**src/rtl/demux_lane_sched_pkg.sv**
```systemverilog
// Shared definitions for the two-lane demux scheduler: state encoding,
// lane count and default data width.
package demux_lane_sched_pkg;

  localparam int DEFAULT_DATA_W = 8;
  localparam int NUM_LANES      = 2;
  localparam int LANE_W         = $clog2(NUM_LANES);

  typedef logic [1:0]        state_t;
  typedef logic [LANE_W-1:0] lane_t;

  localparam state_t ST_IDLE   = 2'd0;
  localparam state_t ST_ACTIVE = 2'd1;
  localparam state_t ST_DRAIN  = 2'd2;

endpackage

```
**src/rtl/sched_skid_fifo.sv**
```systemverilog
// Two-entry skid FIFO feeding the lane scheduler. Push is ignored when full,
// and pop is ignored when empty. A simultaneous push and pop keeps occupancy.
module sched_skid_fifo
  import demux_lane_sched_pkg::*;
#(
  parameter int DATA_W = DEFAULT_DATA_W
) (
  input  logic              clk,
  input  logic              reset_L,
  input  logic              push,
  input  logic              pop,
  input  logic [DATA_W-1:0] din,
  output logic [DATA_W-1:0] head,
  output logic [1:0]        occ
);

  logic [DATA_W-1:0] mem [2];
  logic              wr_idx;
  logic              rd_idx;
  logic              do_push;
  logic              do_pop;

  assign do_push = push && (occ != 2'd2);
  assign do_pop  = pop  && (occ != 2'd0);
  assign head    = mem[rd_idx];

  // NOTE: storage is deliberately left out of reset; occupancy alone decides
  // which entries are live, so clearing it is enough to discard contents.
  always_ff @(posedge clk) begin
    if (do_push) mem[wr_idx] <= din;
  end

  always_ff @(posedge clk or negedge reset_L) begin
    if (!reset_L) begin
      wr_idx <= 1'b0;
      rd_idx <= 1'b0;
      occ    <= 2'd0;
    end else begin
      if (do_push) wr_idx <= ~wr_idx;
      if (do_pop)  rd_idx <= ~rd_idx;
      occ <= occ + 2'(do_push) - 2'(do_pop);
    end
  end

endmodule

```
**src/rtl/demux_lane_sched.sv**
```systemverilog
// Two-lane demux scheduler: buffers upstream words in a 2-entry FIFO and
// dispatches them to lane 0 or 1, alternating or skipping paused lanes.
module demux_lane_sched
  import demux_lane_sched_pkg::*;
#(
  parameter int DATA_W     = DEFAULT_DATA_W,
  parameter int FIFO_DEPTH = 2
) (
  input  logic              clk,
  input  logic              reset_L,
  input  logic              enable,
  input  logic              mode,
  input  logic              valid_in,
  input  logic [DATA_W-1:0] data_in,
  output logic              ready_out,
  input  logic              pause0,
  input  logic              pause1,
  output logic              valid_out0,
  output logic              valid_out1,
  output logic [DATA_W-1:0] data_out0,
  output logic [DATA_W-1:0] data_out1,
  output logic              sel,
  output logic [7:0]        count0,
  output logic [7:0]        count1
);

  state_t                state;
  state_t                state_next;
  lane_t                 ptr;
  lane_t                 alt;
  lane_t                 lane;
  logic                  lane_ok;
  logic                  running;
  logic                  push;
  logic                  pop;
  logic [1:0]            occ;
  logic [1:0]            occ_next;
  logic [DATA_W-1:0]     head;
  logic [NUM_LANES-1:0]  pause_vec;

  sched_skid_fifo #(.DATA_W(DATA_W)) u_fifo (
    .clk     (clk),
    .reset_L (reset_L),
    .push    (push),
    .pop     (pop),
    .din     (data_in),
    .head    (head),
    .occ     (occ)
  );

  assign pause_vec = {pause1, pause0};
  assign alt       = ~ptr;
  assign running   = (state == ST_ACTIVE) || (state == ST_DRAIN);
  assign ready_out = (state == ST_ACTIVE) && (occ < 2'(FIFO_DEPTH));
  assign push      = valid_in && ready_out;
  assign pop       = running && (occ != 2'd0) && lane_ok;
  assign occ_next  = occ + 2'(push) - 2'(pop);

  // NOTE: every always_comb output gets a default first so no path can leave
  // it unassigned and infer a latch.
  always_comb begin
    lane    = ptr;
    lane_ok = 1'b0;
    if (!pause_vec[ptr]) begin
      lane_ok = 1'b1;
    end else if (mode && !pause_vec[alt]) begin
      lane    = alt;
      lane_ok = 1'b1;
    end
  end

  // Leaving ACTIVE/DRAIN looks at post-edge occupancy so a word accepted or
  // popped on the same edge is accounted for.
  always_comb begin
    state_next = state;
    case (state)
      ST_IDLE:   if (enable) state_next = ST_ACTIVE;
      ST_ACTIVE: if (!enable) state_next = (occ_next != 2'd0) ? ST_DRAIN : ST_IDLE;
      ST_DRAIN: begin
        if (enable)                 state_next = ST_ACTIVE;
        else if (occ_next == 2'd0)  state_next = ST_IDLE;
      end
      default:   state_next = ST_IDLE;
    endcase
  end

  // NOTE: all sequential state uses non-blocking assignments so every
  // register samples pre-edge values regardless of statement order.
  always_ff @(posedge clk or negedge reset_L) begin
    if (!reset_L) begin
      state      <= ST_IDLE;
      ptr        <= '0;
      sel        <= 1'b0;
      valid_out0 <= 1'b0;
      valid_out1 <= 1'b0;
      data_out0  <= '0;
      data_out1  <= '0;
      count0     <= 8'd0;
      count1     <= 8'd0;
    end else begin
      state      <= state_next;
      valid_out0 <= pop && (lane == lane_t'(0));
      valid_out1 <= pop && (lane == lane_t'(1));
      if (state_next == ST_IDLE) ptr <= '0;
      else if (pop)              ptr <= ~lane;
      if (pop) begin
        sel <= lane[0];
        if (lane == lane_t'(0)) begin
          data_out0 <= head;
          count0    <= count0 + 8'd1;
        end else begin
          data_out1 <= head;
          count1    <= count1 + 8'd1;
        end
      end
    end
  end

endmodule

```
**config.mk**
```make
export PLATFORM = asap7
export DESIGN_NAME = demux_lane_sched
export DESIGN_NICKNAME = d
export VERILOG_FILES = /design/src/rtl/demux_lane_sched_pkg.sv /design/src/rtl/sched_skid_fifo.sv /design/src/rtl/demux_lane_sched.sv
export SDC_FILE = /design/constraint.sdc
export NUM_CORES = 1
export LEC_CHECK = 0
export BUFFER_PORTS_ARGS = -buffer_cell BUFx2_ASAP7_75t_R
export CAP_MARGIN = 30
export CORE_MARGIN = 1
export CORE_UTILIZATION = 61
export CORNER = WC
export DETAILED_ROUTE_END_ITERATION = 6
export PLACE_DENSITY = 0.92
export SLEW_MARGIN = 10
export SYNTH_ARGS = -nofsm -noshare
export SYNTH_HDL_FRONTEND = slang
export SYNTH_SLANG_ARGS = --single-unit
```
**constraint.sdc**
```tcl
# times in ps, capacitances in fF
create_clock -name clk -period 680 [get_ports clk]
set_input_delay 136 -clock clk [delete_from_list [all_inputs] [get_ports clk]]
set_output_delay 136 -clock clk [all_outputs]
set_load 2 [all_outputs]
```
==> results of run 1 <==
cell families (layout without fill, tap and decap cells):
group                     Yosys count  count (layout)  share of synthesized area
and+or+nand+nor                    77              77                      0.179
buffers and inverters              60             119                     0.0748
DFF                                58              58                      0.533
AOI/OAI and AO/OA                  54              54                      0.140
xor gates and xnor gates           17              17                     0.0718
other                               1              42                    0.00113
synth_stat cells, drive strengths merged:
cell type	instances	area (um2)
DFFASRHQN	42	15.9
OR2	3	0.262
OR4	6	0.612
AO221	1	0.146
XOR2	1	0.160
XNOR2	16	2.61
DFFHQN	16	4.67
AND4	1	0.102
OAI22	1	0.146
AOI21	4	0.467
OAI21	3	0.350
INV	51	2.23
OR3	8	0.700
NOR2	4	0.350
OR5	2	0.233
AND3	3	0.262
NAND2	28	2.45
AND2	22	1.92
TIEHI	1	0.0437
AO21	20	1.75
BUF	9	0.656
OA21	25	2.55
state kept, by name (all words and copies together), names as in the netlist:
name           flops
u_fifo.mem        16
count1             8
u_fifo.wr_idx      1
ptr                1
sel                1
u_fifo.occ         2
u_fifo.rd_idx      1
valid_out1         1
data_out1          8
count0             8
valid_out0         1
state              2
data_out0          8
area by class of cell:
class                   instances  area [um2]
clock buffers                  15        1.43
fillers                       327        15.0
flip-flops and latches         58        20.6
tie cells                      42        1.84
inverters                      51        2.23
well taps                      58        1.69
repair buffers                 52        3.79
clock inverters                 1      0.0729
multi-input cells             148        15.1
worst register-to-register path, stage delays in order, from the launching register on:
cell and delay [ps]:
DFFASRHQNx1_ASAP7_75t_R 126, XNOR2x1_ASAP7_75t_R 61, OR4x1_ASAP7_75t_R 106, OR4x1_ASAP7_75t_R 94, OR5x1_ASAP7_75t_R 89, XNOR2x1_ASAP7_75t_R 22
where the power goes:
part / leakage [nW] / switching (mW) / total, mW / internal [mW]
Clock: 23.2 / 0.0265 / 0.0531 / 0.0266
Sequential: 151 / 0.0287 / 0.161 / 0.132
Combinational: 252 / 0.0730 / 0.160 / 0.0870
Total: 426 / 0.128 / 0.374 / 0.246
layer usage:
layer / GRT usage / vias up / part of all wire
M4: 0.0252 / 44 / 0.10
M5: 0.0470 / 0 / 0.059
M1: - / 975 / -
M6: 0 / 0 / 0
M2: 0.162 / 1359 / 0.32
M7: 0 / - / 0
M3: 0.163 / 163 / 0.51
through the flow:
step / hold WS, ps / util
2_1_floorplan: 81.6 / -
3_3_place_gp: 84.3 / 0.732
3_5_place_dp: 87.6 / 0.732
4_1_cts: 57.0 / 0.757
5_1_grt: 54.5 / 0.757
6_report: 58.1 / 0.757
worst max-delay path by stage:
stage / to / depth (start not counted) / start
6_report: count0[7] / 5 / state[1]
5_1_grt: count0[7] / 5 / state[1]
4_1_cts: count0[7] / 5 / state[1]
3_5_place_dp: count0[7] / 6 / mode
3_3_place_gp: count0[7] / 6 / mode
2_1_floorplan: count0[7] / 5 / state[1]
==> impl_metrics.tcl, run 1 <==
set metrics [dict create \
    run_status "finished, final reports clean" \
    dieHeight_um 9.95 \
    core_region_area_um2 61.7 \
    achievable_frequency_mhz 1910 \
    grt_pass1_wl_mm 1.02 \
    maxSlewHeadroom 0.294 \
    dr_total_vias 2541 \
    postLayoutSetupSlackWorst_ps 155 \
    setup_viol 0 \
    first_global_vias 2392 \
    finalHoldViolCount 0 \
    numPortBuffers 50 \
    clock_sinks 58 \
    rows 29 \
    cts_made_buffers 9 \
    post_cts_resize_count 0 \
    final_cells 425 \
    cts_tree "done" \
    vias_per_cell 5.98 \
    syn2layout_area_growth_pct 21.0 \
    ys_ff_latch 58 \
    max-cap-violations 0 \
    netlist_area_um2 38.6 \
    rsz0062_at_grt "no" \
    timing.clock.skew_ps 6.88 \
    design.portCount 51 \
    regToRegSetupSlack_ps 155 \
    totalNegativeSetupSlack_ps 0 \
    clockBufferDepth 2 \
    final_cell_mix "BUFx2_ASAP7_75t_R, INVx1_ASAP7_75t_R, DFFASRHQNx1_ASAP7_75t_R, TIEHIx1_ASAP7_75t_R, NAND2x1_ASAP7_75t_R" \
    global_route.overflow_total 0 \
    wl_m4_um 64 \
    worst_slew_pin_slew_ps 226 \
    regToRegStartpoint "state[1]" \
    final_net_count 377 \
    die_width_um 9.95 \
    cpPeakStageDelay_ps 126 \
    crit_end_element "flip-flop" \
    power_per_cell_area_mw_per_mm2 8020 \
    period_minus_ws_final_ps 525 \
    synth-seq-area-share 0.533 \
    critical_path.startpoint_type "flip-flop" \
    timing.hold.worst.class "in2async" \
    m3_routed_wirelength_um 314 \
    initial_standard_cell_utilization_of_the_core 0.625 \
    largest_fanout_on_the_critical_path 12 \
    cp_data_required_time_ps 742 \
    half_perimeter_wire_length_after_placement_um 478 \
    synthesized_instance_count 267 \
    finalPower_uw 374 \
    post-route-drc-count 0 \
    final_area_um2 46.7 \
    grt_start_max_net_pins 23 \
    post-cts-setup-buffer-count 0 \
    placed_cell_area_um2 45.2 \
    final_common_cell "BUFx2_ASAP7_75t_R" \
    cp_cell_sequence "XNOR2x1, OR4x1, OR4x1, OR5x1, XNOR2x1" \
    routedWlPerCell_um 1.44 \
    clk_latency_ps 89 \
    layout_worst_path_cycle_share 0.772 \
    placed_cells 409 \
    design.die.area_um2 99.1 \
    gp_routability_congestion 0.574 \
    htreeDepth 3 \
    power.ir.vdd_worst_uv 1980 \
    timing.critical_path.arrival_ps 587 \
    avg_cell_area_syn_um2 0.145 \
    reg2regPathDepth 5 \
    first_pass_drt_iterations 2 \
    p_leak_nw 426 \
    drtIter0Drc 49 \
    worstReg2RegEnd "count0[7]" \
    cts-hold-fix-buffers 0 \
    report.final.slew_viol_count 0 \
    wl_m2_um 198 \
    antenna_left 0 \
    synth_warnings 1 \
    layout_cell_share_with_drive_strength_beyond_1 0.360 \
    count_of_antenna_diodes_in_the_layout 0 \
    crit_family "simple AND/OR/NAND/NOR gates" \
    clk_transition_reported_paths_ps 45 \
    timing.critical_path.buf_inv 0 \
    pre_cts_slack_ps 148 \
    clockRootBuffer "BUFx2_ASAP7_75t_R" \
    critical-path-slowest-cell "DFFASRHQNx1_ASAP7_75t_R" \
    route.final.wire_length_um 612 \
    yosysUniqueCellTypes 23 \
    setup.worst_path.class "reg2reg" \
    grt_usage 0.0809 \
]
Power figures use the tool's default switching activity.
==> run 2, diff against run 1 <==
--- a/config.mk
+++ b/config.mk
@@ -8,10 +8,10 @@
 export BUFFER_PORTS_ARGS = -buffer_cell BUFx2_ASAP7_75t_R
 export CAP_MARGIN = 30
 export CORE_MARGIN = 1
-export CORE_UTILIZATION = 61
+export CORE_UTILIZATION = 56
 export CORNER = WC
 export DETAILED_ROUTE_END_ITERATION = 6
-export PLACE_DENSITY = 0.92
+export PLACE_DENSITY = 0.86
 export SLEW_MARGIN = 10
 export SYNTH_ARGS = -nofsm -noshare
 export SYNTH_HDL_FRONTEND = slang
==> constraint.sdc (replaced) <==
# times in ps, capacitances in fF
create_clock -name clk -period 520 [get_ports clk]
set_input_delay 104 -clock clk [delete_from_list [all_inputs] [get_ports clk]]
set_output_delay 104 -clock clk [all_outputs]
set_load 2 [all_outputs]
==> impl_metrics.tcl, run 2 (same netlist as run 1, synthesis figures left out) <==
set metrics [dict create \
    largest_reg_flops 16 \
    grt_usage 0.0739 \
    power.share.combinational 0.443 \
    share_clk_of_total_power 0.121 \
    power.switching_fraction 0.348 \
    die_width_um 10.3 \
    worst_hold_path.num_cells 3 \
    syn2layout_area_growth_pct 20.9 \
    fillerInstances 379 \
    cpPeakStageDelay_ps 124 \
    final_net_count 380 \
    htreeDepth 3 \
    core_region_area_um2 66.9 \
    timing.hold.worst.class "in2reg" \
    layout_worst_path_cycle_share 0.940 \
    largest_fanout_on_the_critical_path 9 \
    power.ir.vdd_worst_uv 2550 \
    clockRootBuffer "BUFx2_ASAP7_75t_R" \
    reg2regPathDepth 6 \
    cts_tree "done" \
    switchingPower_uw 167 \
    max-cap-violations 0 \
    cts-hold-fix-buffers 0 \
    gp_routability_congestion 0.563 \
    post-route-drc-count 0 \
    finalHoldViolCount 0 \
    report.final.slew_viol_count 0 \
    clockBufferDepth 2 \
    clk_transition_reported_paths_ps 44 \
    maxSlewHeadroom 0.197 \
    timing.critical_path.arrival_ps 550 \
    layout_cell_share_with_drive_strength_beyond_1 0.363 \
    clock_sinks 58 \
    dr_total_vias 2434 \
    cp_data_required_time_ps 581 \
    setup.worst_path.class "reg2reg" \
    rsz0062_at_grt "no" \
    crit_end_element "flip-flop" \
    power_per_cell_area_mw_per_mm2 10300 \
    cp_cell_sequence "XNOR2x1, OR3x1, AO21x1, BUFx2, OR3x1, XNOR2x2" \
    global_route.overflow_total 0 \
    grt_pass1_wl_mm 1.01 \
    first_global_vias 2365 \
    critical_path.startpoint_type "flip-flop" \
    first_pass_drt_iterations 4 \
    initial_standard_cell_utilization_of_the_core 0.577 \
    post-cts-setup-buffer-count 0 \
    numPortBuffers 50 \
    setup_viol 0 \
    period_minus_ws_final_ps 489 \
    post_cts_resize_count 0 \
    clk_latency_ps 91 \
    antenna_left 0 \
    registers.top_by_ff_count "u_fifo.mem" \
    worst_path_most_repeated_cell "OR3x1_ASAP7_75t_R" \
    half_perimeter_wire_length_after_placement_um 469 \
    design.portCount 51 \
    run_status "finished, final reports clean" \
    regToRegSetupSlack_ps 31 \
    route.final.wire_length_um 597 \
    count_of_antenna_diodes_in_the_layout 0 \
    critical-path-slowest-cell "DFFASRHQNx1_ASAP7_75t_R" \
    cts_made_buffers 9 \
    dieHeight_um 10.3 \
    grt_start_max_net_pins 40 \
    routedWlPerCell_um 1.39 \
    rows 30 \
    design.die.area_um2 106 \
    timing.clock.skew_ps 7.99 \
    share_seq_of_total_power 0.436 \
    achievable_frequency_mhz 2050 \
    power_report.internal_total_uw 312 \
    vias_per_cell 5.67 \
    final_cell_mix "BUFx2_ASAP7_75t_R, INVx1_ASAP7_75t_R, DFFASRHQNx1_ASAP7_75t_R, TIEHIx1_ASAP7_75t_R, NAND2x1_ASAP7_75t_R" \
    fin_worst_hold_slack_ps 34.8 \
    p_leak_nw 423 \
    totalNegativeSetupSlack_ps 0 \
    drtIter0Drc 19 \
    worst_slew_pin_slew_ps 257 \
    final_common_cell "BUFx2_ASAP7_75t_R" \
]
run 2: cell count changes in the layout (fill, tap and decap cells not counted), sizes merged:
cell,change
BUF,+2
run 2: worst max-delay path: cells and delay by family, from the launching register on:
| family | cells | cell delay, ps |
|---|---|---|
| buf+inv | 1 | 59 |
| compound gates | 1 | 60 |
| flops | 1 | 124 |
| simple gates | 2 | 112 |
| xor+xnor | 2 | 103 |
run 2: through the flow:
stage / worst slack (ps) / power (mW) / utilization / cells / cell area, um2
after floorplan: 62.9 / 0.375 / - / 308 / 40.4
after CTS: 31.5 / 0.481 / 0.697 / 429 / 46.7
after detailed placement: 43.6 / 0.426 / 0.680 / 414 / 45.5
after global routing: 17.9 / 0.498 / 0.697 / 429 / 46.7
final: 31.1 / 0.479 / 0.697 / 429 / 46.7
after global placement: 50.1 / 0.422 / 0.680 / 414 / 45.5
run 2: final cells by class:
type | count | area, um2 | share of cell area
Clock buffer | 14 | 1.09 | 0.0234
Clock inverter | 1 | 0.0729 | 0.00156
Inverter | 51 | 2.23 | 0.0478
Multi-Input combinational cell | 148 | 15.1 | 0.323
Sequential cell | 58 | 20.6 | 0.441
Tap cell | 60 | 1.75 | 0.0375
Tie cell | 42 | 1.84 | 0.0394
Timing Repair Buffer | 55 | 4.01 | 0.0859
run 2: routing by layer:
metal  track usage  routed length, um
M2           0.153                221
M3           0.144                289
M4          0.0221                 45
M5          0.0456                 39
M6               0                  0
M7               0                  0
run 2: power groups by stage:
stage                     clock network [mW]  registers [mW]  logic, mW
after global placement                     0           0.211      0.211
after CTS                             0.0584           0.209      0.214
final                                 0.0581           0.209      0.212
after detailed placement                   0           0.212      0.213
after floorplan                            0           0.205      0.171
after global routing                  0.0621           0.212      0.223
run 2: final timing paths:
kind,startpoint,end
max,state[0],count1[2]
min,enable,state[0]
max reg2reg,state[0],count1[2]
min reg2reg,sel,sel
max in group asynchronous,reset_L,u_fifo.wr_idx
min in group asynchronous,reset_L,state[0]
==> run 3, diff against run 2 <==
--- a/config.mk
+++ b/config.mk
@@ -8,10 +8,10 @@
 export BUFFER_PORTS_ARGS = -buffer_cell BUFx2_ASAP7_75t_R
 export CAP_MARGIN = 30
 export CORE_MARGIN = 1
-export CORE_UTILIZATION = 56
+export CORE_UTILIZATION = 45
 export CORNER = WC
 export DETAILED_ROUTE_END_ITERATION = 6
-export PLACE_DENSITY = 0.86
+export PLACE_DENSITY = 0.73
 export SLEW_MARGIN = 10
 export SYNTH_ARGS = -nofsm -noshare
 export SYNTH_HDL_FRONTEND = slang
==> impl_metrics.tcl, run 3 (same netlist as run 1, synthesis figures left out) <==
set metrics [dict create \
    clock_sinks 58 \
    power_per_cell_area_mw_per_mm2 10300 \
    first_pass_drt_iterations 3 \
    grt_usage 0.0629 \
    die_width_um 11.3 \
    largest_reg_flops 16 \
    half_perimeter_wire_length_after_placement_um 466 \
    numPortBuffers 50 \
    period_minus_ws_final_ps 487 \
    timing.critical_path.arrival_ps 549 \
    regToRegStartpoint "state[0]" \
    pre_cts_slack_ps 42.9 \
    critical_path.startpoint_type "flip-flop" \
    post_cts_resize_count 0 \
    core_region_area_um2 84.8 \
    first_global_vias 2338 \
    run_status "finished, final reports clean" \
    dieHeight_um 11.3 \
    max-cap-violations 0 \
    clockBufferDepth 2 \
    post-route-drc-count 0 \
    layout_cell_share_with_drive_strength_beyond_1 0.365 \
    critical-path-slowest-cell "DFFASRHQNx1_ASAP7_75t_R" \
    syn2layout_area_growth_pct 22.0 \
    post-cts-setup-buffer-count 0 \
    final_net_count 380 \
    timing.clock.skew_ps 8.12 \
    p_leak_nw 426 \
    min_from "enable" \
    crit_end_element "flip-flop" \
    crit_start "state[0]" \
    drtIter0Drc 48 \
    totalNegativeSetupSlack_ps 0 \
    cts-hold-fix-buffers 0 \
    achievable_frequency_mhz 2050 \
    clk_latency_ps 91 \
    cp_cell_sequence "XNOR2x1, OR3x1, AO21x1, BUFx2, OR3x1, XNOR2x2" \
    htreeDepth 3 \
    cpPeakStageDelay_ps 123 \
    postLayoutSetupSlackWorst_ps 32.6 \
    cts_made_buffers 9 \
    grt_start_max_net_pins 29 \
    worst_slew_pin_slew_ps 228 \
    largest_fanout_on_the_critical_path 9 \
    clk_transition_reported_paths_ps 43 \
    design.portCount 51 \
    final_common_cell "BUFx2_ASAP7_75t_R" \
    routedWlPerCell_um 1.36 \
    maxSlewHeadroom 0.289 \
    dr_total_vias 2411 \
    postLayoutCoreUtil 0.555 \
    global_route.overflow_total 0 \
    vias_per_cell 5.50 \
    final_cell_mix "BUFx2_ASAP7_75t_R, INVx1_ASAP7_75t_R, DFFASRHQNx1_ASAP7_75t_R, TIEHIx1_ASAP7_75t_R, NAND2x1_ASAP7_75t_R" \
    timing.hold.worst.class "in2reg" \
    grt_pass1_wl_mm 1.02 \
    layout_worst_path_cycle_share 0.937 \
    design.die.area_um2 127 \
    initial_standard_cell_utilization_of_the_core 0.455 \
    clockRootBuffer "BUFx2_ASAP7_75t_R" \
    rows 34 \
    rsz0062_at_grt "no" \
    finalHoldViolCount 0 \
    gp_routability_congestion 0.526 \
    registers.top_by_ff_count "u_fifo.mem" \
    report.final.slew_viol_count 0 \
    route.final.wire_length_um 595 \
    power.ir.vdd_worst_uv 2650 \
    antenna_left 0 \
    setup.worst_path.class "reg2reg" \
    cp_data_required_time_ps 582 \
    worst_path_most_repeated_cell "OR3x1_ASAP7_75t_R" \
    cts_tree "done" \
    setup_viol 0 \
    count_of_antenna_diodes_in_the_layout 0 \
]
-- run 3: metrics by stage --
stage | hold slack (ps) | power, mW | area, um2 | instances
floorplan | 75.8 | 0.375 | 40.4 | 308
global placement | 84.5 | 0.424 | 45.7 | 422
detailed placement | 86.6 | 0.426 | 45.7 | 422
CTS | 34.8 | 0.487 | 47.1 | 438
global route | 33.7 | 0.504 | 47.1 | 438
finish | 36.6 | 0.483 | 47.1 | 438
-- run 3: layout make-up --
class	instances	area [um2]
flip-flops and latches	58	20.6
multi-input cells	148	15.1
repair buffers	55	4.02
clock inverters	2	0.146
tie cells	42	1.84
clock buffers	14	1.18
well taps	68	1.98
fillers	475	37.7
inverters	51	2.23
-- run 3: metal layers --
metal / vias up / GRT usage / share of wire / wire, um
M1: 981 / - / - / -
M2: 1275 / 0.143 / 0.40 / 236
M3: 113 / 0.117 / 0.47 / 277
M4: 42 / 0.0239 / 0.082 / 49
M5: 0 / 0.0282 / 0.054 / 32
M6: 0 / 0 / 0 / 0
M7: - / 0 / 0 / 0
-- run 3: final timing paths --
path | cells past startpoint | slack (ps) | endpoint
worst max-delay path | 6 | 33 | count1[2]
worst min-delay path | 3 | 37 | state[0]
worst max register to register | 6 | 33 | count1[2]
worst min register to register | 1 | 84 | sel
max in group asynchronous | 2 | 346 | count0[3]
min in group asynchronous | 1 | 40 | data_out1[7]
-- run 3: power breakdown --
group	switching [mW]	leakage (nW)	internal (mW)
sequential	0.0355	151	0.173
clock	0.0356	18.9	0.0270
combinational	0.0964	256	0.115
-- run 3: worst max-delay path, delay by kind of cell (launching register included) --
family                    cells  cell delay, ps
and+or+nand+nor               2             114
buffers and inverters         1              58
AOI/OAI and AO/OA             1              59
xor gates and xnor gates      2             103
DFF                           1             123
